**config.mk**
```make
export PLATFORM = asap7
export DESIGN_NAME = fetch_branch_ctrl
export DESIGN_NICKNAME = d
export VERILOG_FILES = /design/src/rtl/fetch_branch_ctrl_pkg.sv /design/src/rtl/fetch_branch_ctrl_wait_counter.sv /design/src/rtl/fetch_branch_ctrl.sv
export SDC_FILE = /design/constraint.sdc
export NUM_CORES = 1
export LEC_CHECK = 0
export BUFFER_PORTS_ARGS = -buffer_cell BUFx2_ASAP7_75t_R
export CORE_MARGIN = 2
export CORE_UTILIZATION = 45
export CORNER = TC
export CTS_CLUSTER_DIAMETER = 40
export CTS_CLUSTER_SIZE = 10
export DETAILED_ROUTE_END_ITERATION = 6
export PLACE_DENSITY = 0.69
export SYNTH_ARGS = -nofsm -noshare
export SYNTH_HDL_FRONTEND = slang
export SYNTH_HIERARCHICAL = 1
export SYNTH_MINIMUM_KEEP_SIZE = 0
export SYNTH_SLANG_ARGS = --single-unit
```
**constraint.sdc**
```tcl
# times in ps, capacitances in fF
create_clock -name clk -period 340 [get_ports clk]
set_input_delay 17 -clock clk [delete_from_list [all_inputs] [get_ports clk]]
set_output_delay 17 -clock clk [all_outputs]
set_load 5 [all_outputs]
```
**src/rtl/fetch_branch_ctrl_pkg.sv**
```systemverilog
// Shared encodings for the fetch/branch control slice: state codes, opcodes,
// datapath mux selects, ALU ops and the registered control-word layout.
package fetch_branch_ctrl_pkg;

  localparam int unsigned ST_W  = 3;
  localparam int unsigned CNT_W = 4;

  localparam logic [2:0] ST_RST   = 3'd0;
  localparam logic [2:0] ST_FETCH = 3'd1;
  localparam logic [2:0] ST_MWAIT = 3'd2;
  localparam logic [2:0] ST_IRLD  = 3'd3;
  localparam logic [2:0] ST_DEC   = 3'd4;
  localparam logic [2:0] ST_BR    = 3'd5;
  localparam logic [2:0] ST_JMP   = 3'd6;
  localparam logic [2:0] ST_HOFF  = 3'd7;

  localparam logic [5:0] OP_J    = 6'h02;
  localparam logic [5:0] OP_BEQ  = 6'h04;
  localparam logic [5:0] OP_BNE  = 6'h05;
  localparam logic [5:0] OP_BLEZ = 6'h06;
  localparam logic [5:0] OP_BGTZ = 6'h07;

  localparam logic [1:0] MEM_SEL_PC     = 2'd0;
  localparam logic [1:0] PC_SRC_ALU     = 2'd0;
  localparam logic [1:0] PC_SRC_ALUOUT  = 2'd1;
  localparam logic [1:0] PC_SRC_JUMP    = 2'd2;
  localparam logic       SRC_A_PC       = 1'b0;
  localparam logic       SRC_A_REGA     = 1'b1;
  localparam logic [2:0] SRC_B_REGB     = 3'd0;
  localparam logic [2:0] SRC_B_FOUR     = 3'd1;
  localparam logic [2:0] SRC_B_IMM_SH2  = 3'd3;
  localparam logic [1:0] BR_BEQ         = 2'd0;
  localparam logic [1:0] BR_BNE         = 2'd1;
  localparam logic [1:0] BR_BLEZ        = 2'd2;
  localparam logic [1:0] BR_BGTZ        = 2'd3;

  localparam logic [2:0] ALU_ADD = 3'd0;
  localparam logic [2:0] ALU_SUB = 3'd1;

  typedef struct packed {
    logic [1:0] mem_sel;
    logic [1:0] pc_src_sel;
    logic       alu_src_a_sel;
    logic [2:0] alu_src_b_sel;
    logic [1:0] branch_dec_sel;
    logic [2:0] alu_op;
    logic       pc_write;
    logic       pc_write_cond;
    logic       ir_write;
    logic       aluout_write;
    logic       exec_req;
  } ctrl_t;

  // Moore control word for a given state; br_sel only matters in BR.
  function automatic ctrl_t decode_ctrl(input logic [2:0] st, input logic [1:0] br_sel);
    ctrl_t c;
    c = '0;
    case (st)
      ST_FETCH, ST_MWAIT: begin
        c.mem_sel       = MEM_SEL_PC;
        c.alu_src_a_sel = SRC_A_PC;
        c.alu_src_b_sel = SRC_B_FOUR;
        c.alu_op        = ALU_ADD;
      end
      ST_IRLD: begin
        c.alu_src_a_sel = SRC_A_PC;
        c.alu_src_b_sel = SRC_B_FOUR;
        c.alu_op        = ALU_ADD;
        c.pc_src_sel    = PC_SRC_ALU;
        c.pc_write      = 1'b1;
        c.ir_write      = 1'b1;
      end
      ST_DEC: begin
        c.alu_src_a_sel = SRC_A_PC;
        c.alu_src_b_sel = SRC_B_IMM_SH2;
        c.alu_op        = ALU_ADD;
        c.aluout_write  = 1'b1;
      end
      ST_BR: begin
        c.alu_src_a_sel  = SRC_A_REGA;
        c.alu_src_b_sel  = SRC_B_REGB;
        c.alu_op         = ALU_SUB;
        c.pc_src_sel     = PC_SRC_ALUOUT;
        c.pc_write_cond  = 1'b1;
        c.branch_dec_sel = br_sel;
      end
      ST_JMP: begin
        c.pc_src_sel = PC_SRC_JUMP;
        c.pc_write   = 1'b1;
      end
      ST_HOFF: c.exec_req = 1'b1;
      default: c = '0;
    endcase
    return c;
  endfunction

endpackage

```
**src/rtl/fetch_branch_ctrl_wait_counter.sv**
```systemverilog
// fetch_wait_counter: 4-bit load/decrement counter timing the memory read wait.
module fetch_wait_counter
  import fetch_branch_ctrl_pkg::*;
(
  input  logic             clk,
  input  logic             reset,
  input  logic             i_load,
  input  logic [CNT_W-1:0] i_load_val,
  input  logic             i_dec,
  output logic             o_zero_c
);

  logic [CNT_W-1:0] r_cnt;

  always_ff @(posedge clk or posedge reset) begin
    if (reset) begin
      r_cnt <= '0;
    end else if (i_load) begin
      r_cnt <= i_load_val;
    end else if (i_dec && (r_cnt != '0)) begin
      r_cnt <= r_cnt - CNT_W'(1);
    end
  end

  assign o_zero_c = (r_cnt == '0);

endmodule

```
**src/rtl/fetch_branch_ctrl.sv**
```systemverilog
// Fetch/decode/branch control FSM driving datapath mux selects and strobes.
// Optional misaligned-fetch trap enabled by FETCH_ALIGN_CHECK_EN.
module fetch_branch_ctrl
  import fetch_branch_ctrl_pkg::*;
#(
  parameter int unsigned MEM_LAT = 2,
  parameter int unsigned OPW     = 6
) (
  input  logic           clk,
  input  logic           reset,
  input  logic [OPW-1:0] opcode,
  input  logic           alu_zero,
  input  logic           exec_done,
  input  logic [1:0]     pc_low,
  output logic [1:0]     mem_sel,
  output logic [1:0]     pc_src_sel,
  output logic           alu_src_a_sel,
  output logic [2:0]     alu_src_b_sel,
  output logic [1:0]     branch_dec_sel,
  output logic [2:0]     alu_op,
  output logic           pc_write,
  output logic           pc_write_cond,
  output logic           ir_write,
  output logic           aluout_write,
  output logic           exec_req,
`ifdef FETCH_ALIGN_CHECK_EN
  output logic           misalign,
`endif
  output logic [2:0]     state_o
);

  logic [ST_W-1:0] r_state;
  logic [ST_W-1:0] w_next;
  ctrl_t           r_ctrl;
  ctrl_t           w_ctrl;
  logic            w_cnt_load;
  logic            w_cnt_dec;
  logic            w_cnt_zero;
  logic            w_is_branch;
  logic [1:0]      w_br_sel;
  logic            w_misalign;
  logic            w_unused;

  fetch_wait_counter u_wait_cnt (
    .clk        (clk),
    .reset      (reset),
    .i_load     (w_cnt_load),
    .i_load_val (CNT_W'(MEM_LAT - 1)),
    .i_dec      (w_cnt_dec),
    .o_zero_c   (w_cnt_zero)
  );

`ifdef FETCH_ALIGN_CHECK_EN
  assign w_misalign = (r_state == ST_FETCH) && (pc_low != 2'b00);
  assign misalign   = w_misalign;
  assign w_unused   = alu_zero;
`else
  assign w_misalign = 1'b0;
  assign w_unused   = ^{alu_zero, pc_low};
`endif

  assign w_is_branch = (opcode == OPW'(OP_BEQ))  || (opcode == OPW'(OP_BNE)) ||
                       (opcode == OPW'(OP_BLEZ)) || (opcode == OPW'(OP_BGTZ));

  always_comb begin
    w_br_sel = BR_BEQ;
    if (opcode == OPW'(OP_BNE))       w_br_sel = BR_BNE;
    else if (opcode == OPW'(OP_BLEZ)) w_br_sel = BR_BLEZ;
    else if (opcode == OPW'(OP_BGTZ)) w_br_sel = BR_BGTZ;
  end

  // Next state; control word is decoded from the next state so outputs stay registered.
  always_comb begin
    w_next     = r_state;
    w_cnt_load = 1'b0;
    w_cnt_dec  = 1'b0;
    case (r_state)
      ST_RST:   w_next = ST_FETCH;
      ST_FETCH: begin
        w_cnt_load = 1'b1;
        w_next     = w_misalign ? ST_HOFF : ST_MWAIT;
      end
      ST_MWAIT: begin
        if (w_cnt_zero) w_next = ST_IRLD;
        else            w_cnt_dec = 1'b1;
      end
      ST_IRLD:  w_next = ST_DEC;
      ST_DEC: begin
        if (w_is_branch)                 w_next = ST_BR;
        else if (opcode == OPW'(OP_J))   w_next = ST_JMP;
        else                             w_next = ST_HOFF;
      end
      ST_BR, ST_JMP: w_next = ST_FETCH;
      ST_HOFF:  if (exec_done) w_next = ST_FETCH;
      default:  w_next = ST_RST;
    endcase
    w_ctrl = decode_ctrl(w_next, w_br_sel);
  end

  always_ff @(posedge clk or posedge reset) begin
    if (reset) begin
      r_state <= ST_RST;
      r_ctrl  <= '0;
    end else begin
      r_state <= w_next;
      r_ctrl  <= w_ctrl;
    end
  end

  assign mem_sel        = r_ctrl.mem_sel;
  assign pc_src_sel     = r_ctrl.pc_src_sel;
  assign alu_src_a_sel  = r_ctrl.alu_src_a_sel;
  assign alu_src_b_sel  = r_ctrl.alu_src_b_sel;
  assign branch_dec_sel = r_ctrl.branch_dec_sel;
  assign alu_op         = r_ctrl.alu_op;
  assign pc_write       = r_ctrl.pc_write;
  assign pc_write_cond  = r_ctrl.pc_write_cond;
  assign ir_write       = r_ctrl.ir_write;
  assign aluout_write   = r_ctrl.aluout_write;
  assign exec_req       = r_ctrl.exec_req;
  assign state_o        = r_state;

endmodule

```
==> impl_metrics.py <==
metrics = {
    "logic_synthesis": {
        "synth-seq-area-share_pct": 43.1,
        "synth_xor_xnor_area_share_pct": 0,
        "async_reset_ff_share_pct": 100,
        "synth_cells": 96,
        "synth_top_cells_by_area": "DFFASRHQNx1, BUFx2, INVx1",
        "yosys_warnings": 33,
        "synth_flop_cell": "DFFASRHQNx1",
        "synth_top_area_share_pct": 43.1,
        "synth-simple-area-share_pct": 24.4,
        "synth_comb_area_leader": "simple AND/OR/NAND/NOR gates",
        "synth_fa_ha_area_share_pct": 0,
        "netlist_area_um2": 14.1,
        "post_synth.cell_area_avg_um2": 0.147,
        "synth_top_area_cell": "DFFASRHQNx1",
        "yosys.cell_types.count": 32,
        "synth_compound_area_share_pct": 13.6,
        "synth_seq_cells": 16,
    },
    "timing": {
        "finalClockSkew_ps": 3.94,
        "setup_viol": 0,
        "hold_violations": 0,
        "worst_slack_ps": 55.3,
        "rsz0062_at_grt": "false",
        "report.final.slew_viol_count": 0,
        "finalCritPeriodShare_pct": 83.7,
        "fin_crit_ps": 285,
        "slew_headroom_pct": 68.8,
        "fmaxAchievable_mhz": 3510,
        "max_slew.worst_pin.slew_ps": 99.9,
        "fin_setup_tns_ps": 0,
    },
    "clocking": {
        "cts-resized-gates": 0,
        "cts_tree": "built",
        "path_clk_slew_ps": 28,
        "root_buffer": "BUFx2",
        "numCtsBuffers": 3,
        "htreeDepth": 1,
        "clock_latency_ps": 44,
        "cts.sinks": 16,
        "clock_tree.buffer_depth": 2,
    },
    "hold_path": {
        "min_from": "opcode[1]",
        "min_path_cells": 3,
        "whs_endpoint": "branch_dec_sel[1]",
        "hold_class": "in -> reg",
    },
    "flow_run": {
        "drv_cap": 0,
    },
    "pwr": {
        "max-vdd-ir-drop_uv": 7900,
        "power_density_nw_per_um2": 15900,
        "p_leak_uw": 0.0114,
    },
    "critical_path": {
        "cpPeakStageDelay_ps": 86,
        "crit_type": "reg -> reg",
        "r2r-end": "u_wait_cnt/r_cnt[2]",
        "rrSetupSlack_ps": 55,
        "worstReg2RegStart": "u_wait_cnt/r_cnt[0]",
        "path_cells": "AND4x2 > INVx1 > AND4x1 > AND3x1 > AND3x1 > OA31x2",
        "required_ps": 370,
        "cp_slowest_cell": "DFFASRHQNx1",
        "cp-start-kind": "flop",
        "cp.arrival_ps": 315,
        "end_kind": "flop",
        "reg2reg_depth": 6,
        "worst-path-max-fanout": 6,
        "cpMostUsedCell": "AND3x1",
    },
    "drt": {
        "wl_per_cell_um": 1.31,
        "drt_iter0_drc": 23,
        "drc": 0,
        "wirelength_um": 234,
        "num_vias": 895,
        "dr.pass1.iters": 2,
        "viasPerCell": 5.00,
        "postRouteAntennaNets": 0,
    },
    "layout": {
        "nets": 152,
        "drive_above_1_share_pct": 39.6,
        "instances_no_fill": 179,
        "num_antenna_cells": 0,
        "stdcell_area_um2": 17.4,
        "syn_to_final_growth_pct": 23.7,
        "num-fill-cells": 165,
    },
    "die": {
        "initial_core_util_pct": 47.3,
        "io_pins": 33,
        "core-area_um2": 29.7,
        "num_rows": 20,
        "die_area_um2": 92.0,
        "die_h_um": 9.59,
        "die_w_um": 9.59,
    },
    "place": {
        "dp_cells": 170,
        "dpl.hpwl_um": 201,
        "portBuffers": 24,
        "place_congestion": 0.494,
        "place_area_um2": 16.7,
        "post-place-ws_ps": 58.8,
    },
    "status": {
        "outcome": "finished, final reports clean",
    },
    "global_route": {
        "grt_remaining_overflow": 0,
        "grt_pass1_wl_um": 368,
        "grt_max_degree": 13,
        "grt_pass1_vias": 821,
        "grt_usage_pct": 3.19,
    },
}
-- cell usage after synthesis, drive strengths merged (3+ instances only) --
master and instances:
BUF 14, NOR2 4, AND3 7, DFFASRHQN 16
OR2 3, INV 20, AND4 3, NAND2 4
AO21 3, AND2 4
-- metrics by stage --
stage,hold WS (ps),utilization [%],power [uW]
5_1_grt,1.82,58.5,287
3_3_place_gp,24.4,56.0,240
2_1_floorplan,4.45,-,238
3_5_place_dp,24.6,56.0,242
4_1_cts,3.61,58.5,278
6_report,3.94,58.5,276
-- worst max path at each step --
stage | start | slack (ps) | end
floorplan | u_wait_cnt/r_cnt[0] | 72 | u_wait_cnt/r_cnt[2]
global placement | u_wait_cnt/r_cnt[0] | 62 | u_wait_cnt/r_cnt[2]
detailed placement | u_wait_cnt/r_cnt[0] | 59 | u_wait_cnt/r_cnt[2]
CTS | u_wait_cnt/r_cnt[0] | 56 | u_wait_cnt/r_cnt[2]
global route | u_wait_cnt/r_cnt[0] | 49 | u_wait_cnt/r_cnt[2]
finish | u_wait_cnt/r_cnt[0] | 55 | u_wait_cnt/r_cnt[2]
-- cell type report --
cell class | instances | area, um^2 | share of cell area [%]
flip-flops and latches | 16 | 6.07 | 34.8
multi-input cells | 43 | 5.34 | 30.7
repair buffers | 31 | 2.29 | 13.1
well taps | 40 | 1.17 | 6.70
tie cells | 25 | 1.09 | 6.28
inverters | 20 | 1.06 | 6.11
clock buffers | 4 | 0.394 | 2.26
-- metal layers --
| metal | vias up | wire length (um) | GRT usage (%) |
|---|---|---|---|
| M4 | 13 | 31 | 2.25 |
| M2 | 483 | 89 | 6.70 |
| M1 | 354 | - | - |
| M6 | 0 | 0 | 0 |
| M5 | 0 | 8 | 1.55 |
| M3 | 45 | 103 | 5.40 |
| M7 | - | 0 | 0 |
-- cell usage in the layout, fill, tap and decap left out, types with 2 or more instances in the layout --
| cell | instances |
|---|---|
| TIEHIx1 | 17 |
| OR3x1 | 2 |
| OA31x2 | 2 |
| NAND2x1 | 4 |
| INVx2 | 3 |
| NOR2x1 | 4 |
| AND4x1 | 2 |
| TIELOx1 | 8 |
| BUFx2 | 32 |
| AO21x1 | 3 |
| AND2x2 | 3 |
| INVx1 | 16 |
| OAI22x1 | 2 |
| DFFASRHQNx1 | 16 |
| OR2x2 | 2 |
| AND3x1 | 6 |
| BUFx3 | 2 |
-- where the power goes --
group	total (uW)	switching [uW]	internal, uW
clock network	35.6	16.8	18.9
registers	94.3	23.9	70.4
logic	146	83.3	62.9
-- cell families (layout without fill, tap and decap cells) --
logic type / Yosys count / in the layout
and+or+nand+nor: 30 / 30
AOI/OAI and AO/OA: 13 / 13
DFF: 16 / 16
other: 3 / 25
buffers and inverters: 34 / 55
-- flip-flops by register name, indices dropped and copies added, names as in the netlist --
name / cells
pc_src_sel: 2
state_o: 3
aluout_write: 1
exec_req: 1
pc_write: 1
branch_dec_sel: 2
u_wait_cnt/r_cnt: 4
ir_write: 1
alu_src_b_sel: 1
-- critical path, delay by kind of cell (launching register included) --
| family | cells | cell delay (ps) |
|---|---|---|
| buf+inv | 1 | 10 |
| compound gates | 1 | 27 |
| simple gates | 4 | 146 |
| flops | 1 | 86 |
-- repair_timing --
item                                   in CTS  in global routing
setup buffers                               0                  0
endpoints found under the hold margin      20                  0
hold buffers                                5                  0
Note: power is estimated with default switching activity, not from simulation.
